--- config.mk ---
export PLATFORM = asap7
export DESIGN_NAME = ext_bus_arbiter
export DESIGN_NICKNAME = d
export VERILOG_FILES = /design/src/rtl/ext_bus_arbiter.sv
export SDC_FILE = /design/constraint.sdc
export NUM_CORES = 1
export LEC_CHECK = 0
export BUFFER_PORTS_ARGS = -buffer_cell BUFx2_ASAP7_75t_R
export CELL_PAD_IN_SITES_DETAIL_PLACEMENT = 2
export CELL_PAD_IN_SITES_GLOBAL_PLACEMENT = 2
export CORE_MARGIN = 2.5
export CORE_UTILIZATION = 32
export CORNER = WC
export DETAILED_ROUTE_END_ITERATION = 12
export PLACE_DENSITY = 0.86
export SYNTH_ARGS = -nofsm -noshare
export SYNTH_HDL_FRONTEND = slang
export SYNTH_SLANG_ARGS = --single-unit
--- constraint.sdc ---
# times in ps, capacitances in fF
create_clock -name clk -period 440 [get_ports clk]
set_clock_uncertainty 15 [all_clocks]
set_input_delay 132 -clock clk [delete_from_list [all_inputs] [get_ports clk]]
set_output_delay 132 -clock clk [all_outputs]
set_load 2 [all_outputs]
--- src/rtl/ext_bus_arbiter.sv ---
// ext_bus_arbiter: two-master round-robin arbiter in front of a single
// peripheral bus. One transfer is in flight at a time. It completes on
// acknowledge or is abandoned after TIMEOUT bus cycles. Every output is
// registered.
module ext_bus_arbiter #(
    parameter int ADDR_W  = 4,
    parameter int TIMEOUT = 64
) (
    input  logic              clk,
    input  logic              rst,

    input  logic              m0_req_i,
    input  logic [ADDR_W-1:0] m0_addr_i,
    input  logic              m0_rw_i,
    input  logic [3:0]        m0_byte_enable_i,
    input  logic [31:0]       m0_write_data_i,
    output logic              m0_done_o,
    output logic              m0_err_o,
    output logic [31:0]       m0_read_data_o,

    input  logic              m1_req_i,
    input  logic [ADDR_W-1:0] m1_addr_i,
    input  logic              m1_rw_i,
    input  logic [3:0]        m1_byte_enable_i,
    input  logic [31:0]       m1_write_data_i,
    output logic              m1_done_o,
    output logic              m1_err_o,
    output logic [31:0]       m1_read_data_o,

    output logic [ADDR_W-1:0] bus_address_o,
    output logic              bus_enable_o,
    output logic [3:0]        bus_byte_enable_o,
    output logic              bus_rw_o,
    output logic [31:0]       bus_write_data_o,
    input  logic [31:0]       bus_read_data_i,
    input  logic              bus_acknowledge_i
);

    typedef enum logic [1:0] {
        S_IDLE = 2'd0,
        S_BUS  = 2'd1,
        S_DONE = 2'd2
    } state_e;

    // Counter value in the last permitted bus cycle.
    localparam logic [7:0] TO_LAST = 8'(TIMEOUT - 1);

    state_e            state_q, state_d;
    logic              last_q, last_d;   // 1: m1 was granted last, so m0 wins a tie
    logic              gnt_q, gnt_d;     // owner of the current transfer (0 = m0)
    logic [7:0]        cnt_q, cnt_d;

    logic [ADDR_W-1:0] bus_addr_q, bus_addr_d;
    logic              bus_en_q, bus_en_d;
    logic [3:0]        bus_be_q, bus_be_d;
    logic              bus_rw_q, bus_rw_d;
    logic [31:0]       bus_wd_q, bus_wd_d;

    logic              m0_done_q, m0_done_d, m1_done_q, m1_done_d;
    logic              m0_err_q, m0_err_d, m1_err_q, m1_err_d;
    logic [31:0]       m0_rd_q, m0_rd_d, m1_rd_q, m1_rd_d;

    logic              any_req;
    logic              sel_m1;
    logic              acked;
    logic              timed_out;
    logic              finish;
    logic [31:0]       fin_rd;
    logic              fin_err;

    assign any_req   = m0_req_i | m1_req_i;
    // A tie goes to the master that was not served last.
    assign sel_m1    = (m0_req_i & m1_req_i) ? ~last_q : m1_req_i;
    assign acked     = bus_acknowledge_i;
    // Acknowledge wins over a timeout in the same cycle.
    assign timed_out = ~bus_acknowledge_i & (cnt_q == TO_LAST);
    assign finish    = (state_q == S_BUS) & (acked | timed_out);
    assign fin_rd    = (acked & bus_rw_q) ? bus_read_data_i : 32'h0;
    assign fin_err   = ~acked;

    // State register
    always_ff @(posedge clk) begin
        if (rst) begin
            state_q <= S_IDLE;
        end else begin
            state_q <= state_d;
        end
    end

    // Next-state logic
    always_comb begin
        state_d = state_q;
        case (state_q)
            S_IDLE:  if (any_req) state_d = S_BUS;
            S_BUS:   if (acked || timed_out) state_d = S_DONE;
            S_DONE:  state_d = S_IDLE;
            default: state_d = S_IDLE;
        endcase
    end

    // Next values for the output and bookkeeping registers
    always_comb begin
        last_d     = last_q;
        gnt_d      = gnt_q;
        cnt_d      = cnt_q;
        bus_addr_d = bus_addr_q;
        bus_en_d   = bus_en_q;
        bus_be_d   = bus_be_q;
        bus_rw_d   = bus_rw_q;
        bus_wd_d   = bus_wd_q;
        m0_done_d  = 1'b0;
        m1_done_d  = 1'b0;
        m0_err_d   = m0_err_q;
        m1_err_d   = m1_err_q;
        m0_rd_d    = m0_rd_q;
        m1_rd_d    = m1_rd_q;

        case (state_q)
            S_IDLE: begin
                if (any_req) begin
                    gnt_d      = sel_m1;
                    last_d     = sel_m1;
                    cnt_d      = 8'd0;
                    bus_en_d   = 1'b1;
                    bus_addr_d = sel_m1 ? m1_addr_i        : m0_addr_i;
                    bus_rw_d   = sel_m1 ? m1_rw_i          : m0_rw_i;
                    bus_be_d   = sel_m1 ? m1_byte_enable_i : m0_byte_enable_i;
                    bus_wd_d   = sel_m1 ? m1_write_data_i  : m0_write_data_i;
                end
            end
            S_BUS: begin
                cnt_d = cnt_q + 8'd1;
                if (finish) begin
                    bus_en_d = 1'b0;
                    if (gnt_q) begin
                        m1_done_d = 1'b1;
                        m1_err_d  = fin_err;
                        m1_rd_d   = fin_rd;
                    end else begin
                        m0_done_d = 1'b1;
                        m0_err_d  = fin_err;
                        m0_rd_d   = fin_rd;
                    end
                end
            end
            default: ;
        endcase
    end

    // Datapath and output registers; reset drops any transfer silently
    always_ff @(posedge clk) begin
        if (rst) begin
            last_q     <= 1'b1;
            gnt_q      <= 1'b0;
            cnt_q      <= 8'd0;
            bus_addr_q <= '0;
            bus_en_q   <= 1'b0;
            bus_be_q   <= 4'h0;
            bus_rw_q   <= 1'b0;
            bus_wd_q   <= 32'h0;
            m0_done_q  <= 1'b0;
            m1_done_q  <= 1'b0;
            m0_err_q   <= 1'b0;
            m1_err_q   <= 1'b0;
            m0_rd_q    <= 32'h0;
            m1_rd_q    <= 32'h0;
        end else begin
            last_q     <= last_d;
            gnt_q      <= gnt_d;
            cnt_q      <= cnt_d;
            bus_addr_q <= bus_addr_d;
            bus_en_q   <= bus_en_d;
            bus_be_q   <= bus_be_d;
            bus_rw_q   <= bus_rw_d;
            bus_wd_q   <= bus_wd_d;
            m0_done_q  <= m0_done_d;
            m1_done_q  <= m1_done_d;
            m0_err_q   <= m0_err_d;
            m1_err_q   <= m1_err_d;
            m0_rd_q    <= m0_rd_d;
            m1_rd_q    <= m1_rd_d;
        end
    end

    assign bus_address_o     = bus_addr_q;
    assign bus_enable_o      = bus_en_q;
    assign bus_byte_enable_o = bus_be_q;
    assign bus_rw_o          = bus_rw_q;
    assign bus_write_data_o  = bus_wd_q;
    assign m0_done_o         = m0_done_q;
    assign m0_err_o          = m0_err_q;
    assign m0_read_data_o    = m0_rd_q;
    assign m1_done_o         = m1_done_q;
    assign m1_err_o          = m1_err_q;
    assign m1_read_data_o    = m1_rd_q;

endmodule

--- asap7_excerpts/config.mk ---
# From asap7/config.mk (excerpt)
# A value set with ?= is a default, which the design's own settings replace.
export DONT_USE_CELLS          = *x1p*_ASAP7* *xp*_ASAP7*
export DONT_USE_CELLS          += SDF* ICG*
export MIN_ROUTING_LAYER       ?= M2
export MIN_CLK_ROUTING_LAYER   ?= M4
export MAX_ROUTING_LAYER       ?= M7
--- asap7_excerpts/tech.lef ---
# From asap7/lef/asap7_tech_1x_201209.lef (excerpt)
LAYER M1
  TYPE ROUTING ;
  DIRECTION VERTICAL ;
  PITCH 0.036 ;
  WIDTH 0.018 ;
END M1
LAYER M2
  TYPE ROUTING ;
  DIRECTION HORIZONTAL ;
  WIDTH 0.018 ;
  PITCH 0.045 0.036 ;
END M2
LAYER M3
  TYPE ROUTING ;
  DIRECTION VERTICAL ;
  PITCH 0.036 ;
  WIDTH 0.018 ;
END M3
LAYER M4
  TYPE ROUTING ;
  DIRECTION HORIZONTAL ;
  PITCH 0.048 ;
  WIDTH 0.024 ;
END M4
LAYER M5
  TYPE ROUTING ;
  DIRECTION VERTICAL ;
  PITCH 0.048 ;
  WIDTH 0.024 ;
END M5
LAYER M6
  TYPE ROUTING ;
  DIRECTION HORIZONTAL ;
  PITCH 0.064 ;
  WIDTH 0.032 ;
END M6
LAYER M7
  TYPE ROUTING ;
  DIRECTION VERTICAL ;
  PITCH 0.064 ;
  WIDTH 0.032 ;
  TYPE ROUTING ;
  DIRECTION VERTICAL ;
END M7
# From asap7/lef/asap7sc7p5t_28_R_1x_220121a.lef (excerpt)
SITE asap7sc7p5t
  CLASS CORE ;
  SIZE 0.054 BY 0.270 ;
END asap7sc7p5t
--- asap7_excerpts/setRC.tcl ---
# From asap7/setRC.tcl (excerpt)
# kohm/um and fF/um, for estimates until the routed wires are extracted.
set_layer_rc -layer M2 -resistance 4.62311E-02 -capacitance 1.84542E-01
set_layer_rc -layer M3 -resistance 3.63251E-02 -capacitance 1.53955E-01
set_layer_rc -layer M4 -resistance 2.03083E-02 -capacitance 1.89434E-01
set_layer_rc -layer M5 -resistance 1.93005E-02 -capacitance 1.71593E-01
set_layer_rc -layer M6 -resistance 1.18619E-02 -capacitance 1.76146E-01
set_layer_rc -layer M7 -resistance 1.25311E-02 -capacitance 1.47030E-01
set_wire_rc -signal -resistance 3.23151E-02 -capacitance 1.73323E-01
set_wire_rc -clock -resistance 5.13971E-02 -capacitance 1.44549E-01
--- asap7_excerpts/cells.lib ---
/* An excerpt, not the whole library; the values are those that the flow read. It holds, for a
   selection of cell families, the type with the most total area after synthesis of run 1. Some
   cells of the worst setup path after synthesis of run 1 are included. Delay tables are given for
   some arcs of that path, cut to the rows and columns near its slews and loads. Where several
   tables fit an arc's edges, the slowest sets its delay; tables that set no delay on this path are
   left out. Further tables are examples, with their first few index points only. Units and nominal
   conditions, the same in each file, are given once. Other cells, attributes and tables are
   omitted. */
/* asap7/lib/NLDM/asap7sc7p5t_AO_RVT_SS_nldm_211120.lib.gz */
library (asap7sc7p5t_AO_RVT_SS_nldm_211120) {
  delay_model : table_lookup;
  capacitive_load_unit (1,ff);
  leakage_power_unit : "1pW";
  time_unit : "1ps";
  voltage_unit : "1V";
  nom_temperature : 100;
  nom_voltage : 0.63;
  operating_conditions (PVT_0P63V_100C) {
    process : 1;
    temperature : 100;
    voltage : 0.63;
  }
  lu_table_template (delay_template_7x7_x1) {
    variable_1 : input_net_transition;
    variable_2 : total_output_net_capacitance;
  }
  cell (AO32x1_ASAP7_75t_R) {
    area : 0.11664;
    leakage_power () {
      value : 1602.66;
    }
    pin (Y) {
      direction : output;
      function : "(A1 * A2 * A3) + (B1 * B2)";
      max_capacitance : 46.08;
      timing () {
        related_pin : "B1";
        timing_sense : positive_unate;
        timing_type : combinational;
        when : "(A1 * A2 * !A3 * B2)";
        cell_rise (delay_template_7x7_x1) {
          index_1 ("10, 20, 40");
          index_2 ("0.72, 1.44");
          values ( \
            "34.4663, 40.7022", \
            "37.7144, 43.8297", \
            "44.1145, 50.2219" \
          );
        }
      }
    }
    pin (A1) {
      direction : input;
      capacitance : 0.466978;
      rise_capacitance : 0.464106;
      fall_capacitance : 0.466978;
    }
    pin (A2) {
      direction : input;
      capacitance : 0.382854;
      rise_capacitance : 0.382854;
      fall_capacitance : 0.380172;
    }
    pin (A3) {
      direction : input;
      capacitance : 0.431154;
      rise_capacitance : 0.431154;
      fall_capacitance : 0.427334;
    }
    pin (B1) {
      direction : input;
      capacitance : 0.415392;
      rise_capacitance : 0.415392;
      fall_capacitance : 0.415157;
    }
    pin (B2) {
      direction : input;
      capacitance : 0.373094;
      rise_capacitance : 0.373094;
      fall_capacitance : 0.368904;
    }
  }
}
/* asap7/lib/NLDM/asap7sc7p5t_INVBUF_RVT_SS_nldm_220122.lib.gz */
library (asap7sc7p5t_INVBUF_RVT_SS_nldm_211120) {
  lu_table_template (delay_template_7x7_x1) {
    variable_1 : input_net_transition;
    variable_2 : total_output_net_capacitance;
  }
  cell (BUFx2_ASAP7_75t_R) {
    area : 0.0729;
    pin (Y) {
      direction : output;
      function : "A";
      max_capacitance : 92.16;
      timing () {
        related_pin : "A";
        timing_sense : positive_unate;
        timing_type : combinational;
        cell_fall (delay_template_7x7_x1) {
          index_1 ("5, 10, 20");
          index_2 ("2.88, 5.76, 11.52, 23.04");
          values ( \
            "32.3373, 40.2369, 54.6986, 82.7959", \
            "33.9744, 41.8852, 56.3616, 84.4575", \
            "37.607, 45.5072, 60.0092, 88.1342" \
          );
        }
      }
    }
    pin (A) {
      direction : input;
      capacitance : 0.5065;
      rise_capacitance : 0.5065;
      fall_capacitance : 0.506375;
    }
  }
  cell (INVx1_ASAP7_75t_R) {
    area : 0.04374;
    leakage_power () {
      value : 707.158;
    }
    pin (Y) {
      direction : output;
      function : "!A";
      max_capacitance : 46.08;
      timing () {
        related_pin : "A";
        timing_sense : negative_unate;
        timing_type : combinational;
        cell_rise (delay_template_7x7_x1) {
          index_1 ("10, 20, 40");
          index_2 ("2.88, 5.76, 11.52");
          values ( \
            "25.6911, 44.1006, 80.8881", \
            "29.3156, 47.7034, 84.4857", \
            "36.9058, 55.3468, 92.0173" \
          );
        }
      }
    }
    pin (A) {
      direction : input;
      capacitance : 0.578766;
      rise_capacitance : 0.578766;
      fall_capacitance : 0.578112;
    }
  }
}
/* asap7/lib/NLDM/asap7sc7p5t_OA_RVT_SS_nldm_211120.lib.gz */
library (asap7sc7p5t_OA_RVT_SS_nldm_211120) {
  cell (OA21x2_ASAP7_75t_R) {
    area : 0.10206;
    leakage_power () {
      value : 2495.68;
    }
    pin (Y) {
      direction : output;
      function : "(A1 * B) + (A2 * B)";
      max_capacitance : 92.16;
    }
    pin (A1) {
      direction : input;
      capacitance : 0.513005;
      rise_capacitance : 0.508331;
      fall_capacitance : 0.513005;
    }
    pin (A2) {
      direction : input;
      capacitance : 0.542924;
      rise_capacitance : 0.542924;
      fall_capacitance : 0.542145;
    }
    pin (B) {
      direction : input;
      capacitance : 0.531608;
      rise_capacitance : 0.531608;
      fall_capacitance : 0.525547;
    }
  }
}
/* asap7/lib/NLDM/asap7sc7p5t_SEQ_RVT_SS_nldm_220123.lib */
library (asap7sc7p5t_SEQ_RVT_SS_nldm_220123) {
  power_lut_template (passive_power_template_7x1) {
    variable_1 : input_transition_time;
  }
  cell (DFFHQNx1_ASAP7_75t_R) {
    area : 0.2916;
    leakage_power () {
      value : 3148.24;
    }
    pin (QN) {
      direction : output;
      function : "IQN";
      max_capacitance : 46.08;
    }
    pin (CLK) {
      direction : input;
      capacitance : 0.446638;
      rise_capacitance : 0.446567;
      fall_capacitance : 0.446638;
      internal_power () {
        when : "(!D * !QN)";
        fall_power (passive_power_template_7x1) {
          index_1 ("5, 10");
          values ( \
            "0.451302, 0.449199" \
          );
        }
      }
    }
    pin (D) {
      direction : input;
      capacitance : 0.524726;
      rise_capacitance : 0.524726;
      fall_capacitance : 0.518657;
    }
    ff (IQN,IQNN) {
      clocked_on : "CLK";
      next_state : "!D";
    }
  }
}
/* asap7/lib/NLDM/asap7sc7p5t_SIMPLE_RVT_SS_nldm_211120.lib.gz */
library (asap7sc7p5t_SIMPLE_RVT_SS_nldm_211120) {
  lu_table_template (delay_template_7x7_x1) {
    variable_1 : input_net_transition;
    variable_2 : total_output_net_capacitance;
  }
  cell (AND3x1_ASAP7_75t_R) {
    area : 0.08748;
    leakage_power () {
      value : 1507.8;
    }
    pin (Y) {
      direction : output;
      function : "(A * B * C)";
      max_capacitance : 46.08;
      timing () {
        related_pin : "B";
        timing_sense : positive_unate;
        timing_type : combinational;
        cell_rise (delay_template_7x7_x1) {
          index_1 ("20, 40, 80");
          index_2 ("0.72, 1.44");
          values ( \
            "37.3614, 43.2361", \
            "42.0792, 47.922", \
            "49.7232, 55.8127" \
          );
        }
      }
    }
    pin (A) {
      direction : input;
      capacitance : 0.548668;
      rise_capacitance : 0.547046;
      fall_capacitance : 0.548668;
    }
    pin (B) {
      direction : input;
      capacitance : 0.511133;
      rise_capacitance : 0.511133;
      fall_capacitance : 0.501984;
    }
    pin (C) {
      direction : input;
      capacitance : 0.510343;
      rise_capacitance : 0.510343;
      fall_capacitance : 0.499426;
    }
  }
}
# Cells and area after synthesis of run 1, for the excerpt's cell types
synth_cell_usage:
  columns: ["cell_type", "n", "total_area_um2"]
  rows:
  - ["DFFHQNx1", 122, 35.575]
  - ["OA21x2", 149, 15.207]
  - ["AO32x1", 64, 7.465]
  - ["AND3x1", 68, 5.949]
  - ["INVx1", 123, 5.380]
  - ["BUFx2", 73, 5.322]
  - ["other types (19)", 149, 15.090]
  - ["all cells", 748, 89.988]

# Slew, load and delay along the worst setup path after synthesis of run 1
# OpenSTA, ideal clock, no wires.
synth_launch:
  path_kind: "input to register"
  input_arrival_ps: 132.0
synth_path_arcs:
  columns: ["cell_type", "pins", "edge_in_out", "input_slew_ps", "output_load_fF", "arc_delay_ps"]
  rows:
  - ["BUFx2", "A->Y", "fall->fall", 0.0, 6.29, 39.9]
  - ["INVx1", "A->Y", "fall->rise", 38.0, 3.49, 40.0]
  - ["BUFx2", "A->Y", "rise->rise", 56.7, 4.76, 52.7]
  - ["AND3x1", "B->Y", "rise->rise", 40.3, 0.42, 39.7]
  - ["AO32x1", "B1->Y", "rise->rise", 16.8, 0.59, 35.5]
  - ["BUFx3", "A->Y", "rise->rise", 20.3, 0.52, 24.9]
synth_path_end:
  arrival_time_ps: 364.7
  t_required_ps: 397.7
  slack_ps: 33.0

==> flow_summary.json, run 1 <==
{
  "status": "completed",
  "first_global_vias": 7921,
  "ys_async_sr_fraction_pct": 0,
  "cp.arrival_ps": 509,
  "first_pass_grt_wire_length_um": 4640,
  "routed-wl-m3_um": 1370,
  "io-pin-count": 229,
  "syn_to_final_growth_pct": 28.7,
  "synthTopCellsByCount": "149 x OA21x2, 123 x INVx1, 122 x DFFHQNx1",
  "synth_top_area_share_pct": 39.5,
  "total_power_w": 0.000768,
  "first_iter_violations": 153,
  "via_count": 8069,
  "synth_area_um2": 90.0,
  "tightest_slew_ps": 164,
  "fillers": 1781,
  "tritoncts.num_buffers": 17,
  "critPathMaxFanout": 33,
  "starting_utilization_of_the_core_area_pct": 32.7,
  "num_antenna_cells": 0,
  "length_of_routed_m4_wiring_um": 495,
  "yosys.cell_types.count": 25,
  "core-area_um2": 275,
  "cts_hold_buffers": 0,
  "ff2ff_path_depth": 5,
  "buffer_ports.inserted": 228,
  "yosys_register_bits": 122,
  "critical_path.slowest_cell": "DFFHQNx2",
  "placementRows": 61,
  "fin_tns_setup_ps": 0,
  "static-leakage-power_nw": 1620,
  "endpoint_kind": "flop",
  "drc": 0,
  "start_kind": "flop",
  "post-route-min-period_ps": 424,
  "report.final.setup_viol": 0,
  "yosys.cell_count.top_type": "OA21x2",
  "gr-total-overflow": 0,
  "wl_m2_um": 1090,
  "upper_clock_frequency_limit_mhz": 2360,
  "drt.antenna.violating_nets": 0,
  "power_per_cell_area_nw_per_um2": 6630,
  "ys.flop_type": "DFFHQNx1",
  "final_design_area_no_fill_um2": 116,
  "final_layout_size_suffix_gt1_share_pct": 53.3,
  "grt_max_degree": 43,
  "drt_pre_antenna_iters": 4,
  "die_width_um": 21.8,
  "report.final.hold_viol_count": 0,
  "max-cap-violations": 0,
  "cts.reportedPaths.clkPinSlew_ps": 25,
  "worst_path_largest_cell_delay_ps": 118,
  "timing.max_slew.rel_slack_pct": 48.7,
  "dieArea_um2": 474,
  "ys_seq_area_share_pct": 39.5,
  "fp.dieH_um": 21.8,
  "insertion_delay_ps": 124,
  "timing.critical_path.cells": "INVx1, OR3x1, BUFx3, AO32x1, OA21x2",
  "finalCritPeriodShare_pct": 96.3,
  "ir_drop_mv": 3.04,
  "postSynthAreaPerCell_um2": 0.120,
  "crit_path_kind": "flop to flop",
  "hpwlAfterDp_um": 2380,
  "hold_path.class": "input port to flop",
  "detail_route.wl_per_cell_um": 2.86,
  "hold_path_depth": 3,
  "synthesized_instance_count": 748,
  "via_per_inst": 7.35,
  "ys.warnings.count": 1,
  "dominant_cell_type_by_area_after_synthesis": "DFFHQNx1",
  "dpl-instance-area_um2": 109,
  "clock_tree.root_cell": "BUFx4",
  "gp_routability_congestion": 0.535,
  "synth.area.top_cells": "DFFHQNx1 40%, OA21x2 17%, AO32x1 8.3%",
  "numClockSinks": 122,
  "synthesized_net_count": 867,
  "required_ps": 526,
  "hold-worst-slack_ps": 56.9,
  "slew_violations": 0,
  "drt_wl_total_um": 3140,
  "cts.htree.levels": 4,
  "net_count_final": 1082,
  "rsz0062_at_grt": "false",
  "critical_path_cell_count": 5,
  "cts_max_path_buffers": 2,
  "track_usage_pct": 7.74,
  "critical_path.top_delay_family": "flip-flops",
  "cts_tree": "built",
  "critical_path.n_buffers_inverters": 2
}
layout make-up:
cell class	instances	area, µm²	share of cell area (%)
Timing Repair Buffer	276	21.6	18.7
Multi-Input combinational cell	423	43.1	37.2
Inverter	123	5.47	4.72
Clock buffer	25	5.39	4.66
Sequential cell	122	35.6	30.7
Tap cell	122	3.56	3.07
Clock inverter	7	1.14	0.982
worst register-to-register path, stage delays in order (launching register included):
cell and delay, ps:
DFFHQNx2 118, INVx1 51, OR3x1 37, BUFx3 67, AO32x1 81, OA21x2 33
path summary, 6_finish.rpt:
| check | slack (ps) | to | start |
|---|---|---|---|
| hold / removal | 57 | bus_byte_enable_o[2]$_SDFFE_PP0P_ | m0_byte_enable_i[2] |
| setup reg to reg | 16 | m1_read_data_o[1]$_SDFFE_PP0P_ | state_q[1]$_SDFFE_PP0P_ |
| hold reg to reg | 82 | m0_err_o$_SDFFE_PP0P_ | m0_err_o$_SDFFE_PP0P_ |
| setup / recovery | 16 | m1_read_data_o[1]$_SDFFE_PP0P_ | state_q[1]$_SDFFE_PP0P_ |
sequential cells by signal (all words and copies together), names as in the netlist, 2 cells and up:
register,flops
state_q,2
m1_read_data_o,32
bus_address_o,4
bus_write_data_o,32
cnt_q,8
m0_read_data_o,32
bus_byte_enable_o,4
per-stage QoR:
stage | util (%) | instances | setup WS (ps)
floorplan | - | 748 | 33.0
global placement | 39.7 | 1065 | 24.3
detailed placement | 39.7 | 1065 | 20.1
CTS | 42.1 | 1098 | 0.284
global route | 42.2 | 1098 | 1.59
finish | 42.2 | 1098 | 16.5
cell families (layout without fill, tap and decap cells):
kind of cell / after synthesis / after routing / share of synthesized area (%)
AO/OA/AOI/OAI: 314 / 314 / 36.8
flip-flops: 122 / 122 / 39.5
AND/OR/NAND/NOR: 109 / 109 / 11.0
buffers and inverters: 203 / 431 / 12.6
power by group:
part / leakage, nW / switching, W / internal (W) / total (W)
Sequential: 324 / 0.00000554 / 0.000284 / 0.000289
Clock: 125 / 0.000119 / 0.000210 / 0.000329
Combinational: 1170 / 0.0000750 / 0.0000734 / 0.000150
layer usage:
layer  track usage (%)  share of wire, %  up-vias
M1                   -                 -     3075
M2                14.5                35     4406
M3                14.3                44      457
M4                6.37                16      129
M5                3.10               5.7        2
M6                   0                 0        0
M7                   0                 0        -
placed cells by master (no fill, tap or decap), types with 2 or more instances in the layout:
cell	synthesis	layout
AND2x2	4	4
AND3x1	68	68
AND4x1	8	8
AO21x1	48	46
AO21x2	0	2
AO32x1	64	64
AOI21x1	5	5
BUFx10	0	18
BUFx2	73	248
BUFx24	0	3
BUFx3	6	9
BUFx4	0	2
BUFx4f	0	2
BUFx5	0	2
BUFx6f	1	17
CKINVDCx5p33	0	2
DFFHQNx1	122	120
DFFHQNx2	0	2
INVx1	123	119
INVx2	0	3
INVx5	0	3
NAND2x1	8	8
NOR2x1	2	2
OA211x2	45	45
OA21x2	149	149
OR2x2	6	6
OR3x1	7	7
OR5x1	2	2
what timing repair did:
item | 4_1_cts | 5_1_grt
gates resized for setup | 0 | 3
endpoints found under the hold margin | 0 | 0
endpoints found under the setup margin | 1 | 31
setup buffers | 1 | 0
(Power assumes the default switching activity.)
==> run 2: changes to the inputs <==
--- a/config.mk
+++ b/config.mk
@@ -5,6 +5,7 @@
 export SDC_FILE = /design/constraint.sdc
 export NUM_CORES = 1
 export LEC_CHECK = 0
+export ABC_AREA = 1
 export BUFFER_PORTS_ARGS = -buffer_cell BUFx2_ASAP7_75t_R
 export CELL_PAD_IN_SITES_DETAIL_PLACEMENT = 2
 export CELL_PAD_IN_SITES_GLOBAL_PLACEMENT = 2
@@ -12,7 +13,8 @@
 export CORE_UTILIZATION = 32
 export CORNER = WC
 export DETAILED_ROUTE_END_ITERATION = 12
-export PLACE_DENSITY = 0.86
+export PLACE_DENSITY = 0.85
+export REMOVE_ABC_BUFFERS = 1
 export SYNTH_ARGS = -nofsm -noshare
 export SYNTH_HDL_FRONTEND = slang
 export SYNTH_SLANG_ARGS = --single-unit
==> run 2 against run 1 <==
  * Global-route usage is 0.64 points lower
  * Clock-buffer cell count is 2 lower
  * Die area is 1.9% higher
  * Critical path type is now flop to primary output
  * Largest cell class unchanged
  * Critical endpoint is now bus_enable_o
  * Flip-flop and latch count stayed put
  * Routed wire length is 8.9% lower
  * Register-to-register slack better by 12 ps
==> flow_summary.json, run 2 <==
{
  "status": "completed",
  "dominant_cell_type_by_area_after_synthesis": "DFFHQNx1",
  "crit_path_kind": "flop to primary output",
  "ys_async_sr_fraction_pct": 0,
  "numClockSinks": 122,
  "cts_hold_buffers": 0,
  "synthTopCellsByCount": "124 x INVx1, 122 x DFFHQNx1, 91 x OA21x2",
  "via_count": 7103,
  "rsz0062_at_grt": "false",
  "slew_violations": 0,
  "postSynthAreaPerCell_um2": 0.122,
  "clock_tree.root_cell": "BUFx4",
  "report.final.setup_viol": 0,
  "cts_max_path_buffers": 2,
  "drt.antenna.violating_nets": 0,
  "drt_wl_total_um": 2860,
  "first_iter_violations": 65,
  "synthesized_instance_count": 758,
  "wl_m2_um": 1100,
  "dieArea_um2": 483,
  "die_width_um": 22.0,
  "fp.dieH_um": 22.0,
  "fillers": 1852,
  "ys.flop_type": "DFFHQNx1",
  "yosys_register_bits": 122,
  "gp_routability_congestion": 0.539,
  "final_layout_size_suffix_gt1_share_pct": 47.3,
  "io-pin-count": 229,
  "cts_tree": "built",
  "max-cap-violations": 0,
  "fin_util_pct": 41.6,
  "yosys.cell_types.count": 24,
  "starting_utilization_of_the_core_area_pct": 32.6,
  "length_of_routed_m4_wiring_um": 512,
  "core-area_um2": 283,
  "highest_layer": "M5",
  "insertion_delay_ps": 122,
  "first_pass_grt_wire_length_um": 4210,
  "placementRows": 62,
  "grt_max_degree": 47,
  "start_kind": "flop",
  "gr-total-overflow": 0,
  "post-route-worst-setup-slack_ps": 21.3,
  "cts.htree.levels": 4,
  "cts.reportedPaths.clkPinSlew_ps": 24,
  "post-route-min-period_ps": 419,
  "track_usage_pct": 7.11,
  "drt_pre_antenna_iters": 4,
  "multi_input_comb_area_um2": 46.7,
  "net_count_final": 1105,
  "hold_path.class": "input port to flop",
  "required_ps": 293,
  "hold-worst-slack_ps": 57.2,
  "total_power_w": 0.000756,
  "yosys.cell_count.top_type": "INVx1",
  "upper_clock_frequency_limit_mhz": 2390,
  "first_global_vias": 7218,
  "detail_route.wl_per_cell_um": 2.54,
  "cp.arrival_ps": 272,
  "num_antenna_cells": 0,
  "dpl_worst_slack_ps": -3.12,
  "report.final.hold_viol_count": 0,
  "endpoint_kind": "primary output",
  "final_cell_mix": "242 x BUFx2, 121 x DFFHQNx1, 118 x INVx1, 91 x OA21x2, 72 x AND2x2",
  "via_per_inst": 6.33,
  "syn_to_final_growth_pct": 27.7,
  "buffer_ports.inserted": 228,
  "static-leakage-power_nw": 1530,
  "sequential_cell_area_um2": 35.6,
  "synth_area_um2": 92.2,
  "ys.warnings.count": 1,
  "routed-wl-m3_um": 1130,
  "synth_top_area_share_pct": 38.6,
  "synth.area.top_cells": "DFFHQNx1 39%, OA21x2 10%, AND2x2 6.8%",
  "power_per_cell_area_nw_per_um2": 6430,
  "finalCritPeriodShare_pct": 95.2,
  "drc": 0,
  "hpwlAfterDp_um": 2260,
  "tightest_slew_ps": 209,
  "ys_seq_area_share_pct": 38.6,
  "leading_cell_type_in_the_layout_fill_and_taps_excluded": "BUFx2",
  "timing.max_slew.rel_slack_pct": 34.8,
  "ir_drop_mv": 1.79,
  "critPathMaxFanout": 2,
  "tritoncts.num_buffers": 17
}
[run 2: changes by cell type after synthesis, sizes merged, moves of 7 or more]
cell | previous run | this run
AND2 | 4 | 72
AND3 | 68 | 35
AND4 | 8 | 1
AO32 | 64 | 0
AOI21 | 5 | 45
BUF | 80 | 54
NAND2 | 8 | 51
NAND3 | 1 | 40
NOR2 | 2 | 42
OA21 | 149 | 91
OA211 | 45 | 1
OAI21 | 1 | 30
[run 2: repair_timing]
item | in CTS | in global routing
endpoints found under the setup margin | 1 | 1
gates resized for setup | 2 | 1
setup buffers | 1 | 0
pin swaps | 0 | 0
[run 2: where the power goes]
part | internal [W] | switching (W)
combinational | 0.0000737 | 0.0000785
sequential | 0.000281 | 0.00000592
clock | 0.000195 | 0.000121
[run 2: layout make-up]
class / instances / area share (%)
clock buffer: 23 / 4.22
multi-input combinational: 456 / 39.7
clock inverter: 9 / 0.718
tap: 124 / 3.07
sequential: 122 / 30.2
timing repair buffer: 263 / 17.2
inverter: 126 / 4.84
[run 2: per-layer routing]
| metal | global-route usage [%] | vias up |
|---|---|---|
| M5 | 2.11 | 0 |
| M6 | 0 | 0 |
| M1 | - | 2853 |
| M3 | 12.0 | 371 |
| M2 | 14.4 | 3801 |
| M7 | 0 | - |
| M4 | 6.82 | 78 |
[run 2: cells by family after synthesis]
kind of cell	count (synthesis)	synth area share, %
compound gates	210	23.8
buf+inv	180	10.7
flops	122	38.6
simple gates	246	26.9
[run 2: metrics by stage]
stage	std cells	TNS (ps)	instance area, µm²
final	1123	0	118
after global routing	1123	0	118
after floorplan	704	-38408	87.9
after detailed placement	1090	-28.1	112
after CTS	1123	0	118
after global placement	1090	0	112
[run 2: path summary, 6_finish.rpt]
path,slack [ps],endpoint,cells past startpoint,from
worst min-delay path,57,bus_byte_enable_o[2]$_SDFFE_PP0P_,3,m1_byte_enable_i[2]
worst max-delay path,21,bus_enable_o,2,bus_enable_o$_SDFFE_PP0P_
worst min register to register,64,m0_err_o$_SDFFE_PP0P_,1,m0_err_o$_SDFFE_PP0P_
worst max register to register,29,m1_read_data_o[25]$_SDFFE_PP0P_,7,cnt_q[1]$_SDFFE_PP0P_
[run 2: worst max-delay path, stage by stage, from the launching register on]
cell and delay (ps):
DFFHQNx1 90, INVx2 23, BUFx2 36
==> run 3: changes to the inputs <==
==> constraint.sdc (replaced) <==
# times in ps, capacitances in fF
create_clock -name clk -period 415 [get_ports clk]
set_clock_uncertainty 15 [all_clocks]
set_input_delay 124.5 -clock clk [delete_from_list [all_inputs] [get_ports clk]]
set_output_delay 124.5 -clock clk [all_outputs]
set_load 2 [all_outputs]
==> run 3 against run 2 <==
  * Core utilization increased by 1.5 points
  * Die area unchanged
  * Non-clock buffer count increased by 38
  * Register-to-register slack got worse by 17 ps
  * Critical path type unchanged
  * Critical endpoint is now m0_read_data_o[28]
  * Largest power group unchanged
==> flow_summary.json, run 3 (synthesis results as in run 2) <==
{
  "worst-r2r-setup-slack_ps": 12,
  "hold-worst-slack_ps": 48.9,
  "gp_routability_congestion": 0.540,
  "numClockSinks": 122,
  "die_width_um": 22.0,
  "tritoncts.num_buffers": 17,
  "net_count_final": 1143,
  "final_layout_size_suffix_gt1_share_pct": 50.1,
  "hpwlAfterDp_um": 2300,
  "cp.arrival_ps": 264,
  "io-pin-count": 229,
  "syn_to_final_growth_pct": 32.3,
  "leading_cell_type_in_the_layout_fill_and_taps_excluded": "BUFx2",
  "track_usage_pct": 7.19,
  "cts_hold_buffers": 0,
  "start_kind": "flop",
  "fin_tns_setup_ps": 0,
  "fin_util_pct": 43.1,
  "via_count": 7196,
  "grt_max_degree": 47,
  "dpl_worst_slack_ps": -0.150,
  "critical_path.slowest_cell": "DFFHQNx1",
  "worst_path_largest_cell_delay_ps": 83,
  "fp.dieH_um": 22.0,
  "crit_path_kind": "flop to primary output",
  "drt_pre_antenna_iters": 4,
  "length_of_routed_m4_wiring_um": 542,
  "cts.htree.levels": 4,
  "endpoint_kind": "primary output",
  "cts_max_path_buffers": 2,
  "slew_violations": 0,
  "report.final.hold_viol_count": 0,
  "status": "completed",
  "cts_tree": "built",
  "wl_m2_um": 1090,
  "detail_route.wl_per_cell_um": 2.53,
  "num_antenna_cells": 0,
  "first_global_vias": 7222,
  "core-area_um2": 283,
  "critPathMaxFanout": 2,
  "first_pass_grt_wire_length_um": 4250,
  "post-route-min-period_ps": 404,
  "gr-total-overflow": 0,
  "report.final.setup_viol": 0,
  "routed-wl-m3_um": 1180,
  "ir_drop_mv": 2.52,
  "rsz0062_at_grt": "true",
  "insertion_delay_ps": 123,
  "max-cap-violations": 0,
  "tightest_slew_ps": 174,
  "clock_tree.root_cell": "BUFx4",
  "multi_input_comb_area_um2": 46.7,
  "finalCritPeriodShare_pct": 97.3,
  "placementRows": 62,
  "dieArea_um2": 483,
  "upper_clock_frequency_limit_mhz": 2480,
  "drc": 0,
  "power_per_cell_area_nw_per_um2": 6710,
  "drt_wl_total_um": 2940,
  "timing.max_slew.rel_slack_pct": 45.7,
  "hold_path.class": "input port to flop",
  "fillers": 1836,
  "timing.critical_path.cells": "INVx2, BUFx2",
  "final_cell_mix": "253 x BUFx2, 121 x DFFHQNx1, 109 x INVx1, 91 x OA21x2, 72 x AND2x2",
  "static-leakage-power_nw": 1650,
  "buffer_ports.inserted": 228,
  "sequential_cell_area_um2": 35.6,
  "first_iter_violations": 56,
  "required_ps": 276,
  "total_power_w": 0.000818,
  "cts.reportedPaths.clkPinSlew_ps": 24,
  "via_per_inst": 6.20,
  "post-route-worst-setup-slack_ps": 11.2,
  "starting_utilization_of_the_core_area_pct": 32.6,
  "drt.antenna.violating_nets": 0
}
run 3: changes by cell type in the layout (fill, tap and decap cells not counted), moves of 2 or more:
cell / before / now
INVx2: 5 / 14
BUFx5: 1 / 4
CKINVDCx5p33: 0 / 2
INVx1: 118 / 109
BUFx3: 7 / 27
BUFx2: 242 / 253
run 3: timing repair:
| action | 4_1_cts | 5_1_grt |
|---|---|---|
| pin swaps | 0 | 1 |
| gates resized for setup | 3 | 31 |
| endpoints found under the hold margin | 0 | 0 |
| setup endpoints to repair | 3 | 76 |
| setup buffers | 2 | 22 |
| cloned | 0 | 2 |
run 3: final timing paths:
kind,start,end,depth (start not counted)
setup / recovery,m0_read_data_o[28]$_SDFFE_PP0P_,m0_read_data_o[28],2
hold / removal,m1_byte_enable_i[3],bus_byte_enable_o[3]$_SDFFE_PP0P_,3
setup reg to reg,cnt_q[0]$_SDFFE_PP0P_,bus_enable_o$_SDFFE_PP0P_,9
hold reg to reg,m1_err_o$_SDFFE_PP0P_,m1_err_o$_SDFFE_PP0P_,2
run 3: stage by stage:
stage | area [µm²] | std cells
2_1_floorplan | 87.9 | 704
3_3_place_gp | 113 | 1103
3_5_place_dp | 113 | 1103
4_1_cts | 120 | 1137
5_1_grt | 122 | 1161
6_report | 122 | 1161
run 3: report_power, final:
group	internal, W	leakage (nW)	switching [W]
combinational	0.0000825	1200	0.0000848
sequential	0.000298	324	0.00000609
clock	0.000210	122	0.000135
run 3: metal layers:
| layer | track usage (%) | part of all wire [%] |
|---|---|---|
| M6 | 0 | 0 |
| M3 | 12.2 | 40 |
| M2 | 14.0 | 37 |
| M7 | 0 | 0 |
| M4 | 7.22 | 18 |
| M5 | 2.24 | 4.5 |
run 3: cell type report:
cell class / instances / share of cell area [%]
Clock inverter: 11 / 1.26
Clock buffer: 21 / 4.01
Inverter: 126 / 4.77
Multi-Input combinational cell: 456 / 38.3
Timing Repair Buffer: 301 / 19.5
Tap cell: 124 / 2.97
Sequential cell: 122 / 29.2
run 3: critical path: cells and delay by family, from the launching register on:
kind | cells | cell delay [ps]
flops | 1 | 83
buf+inv | 2 | 58
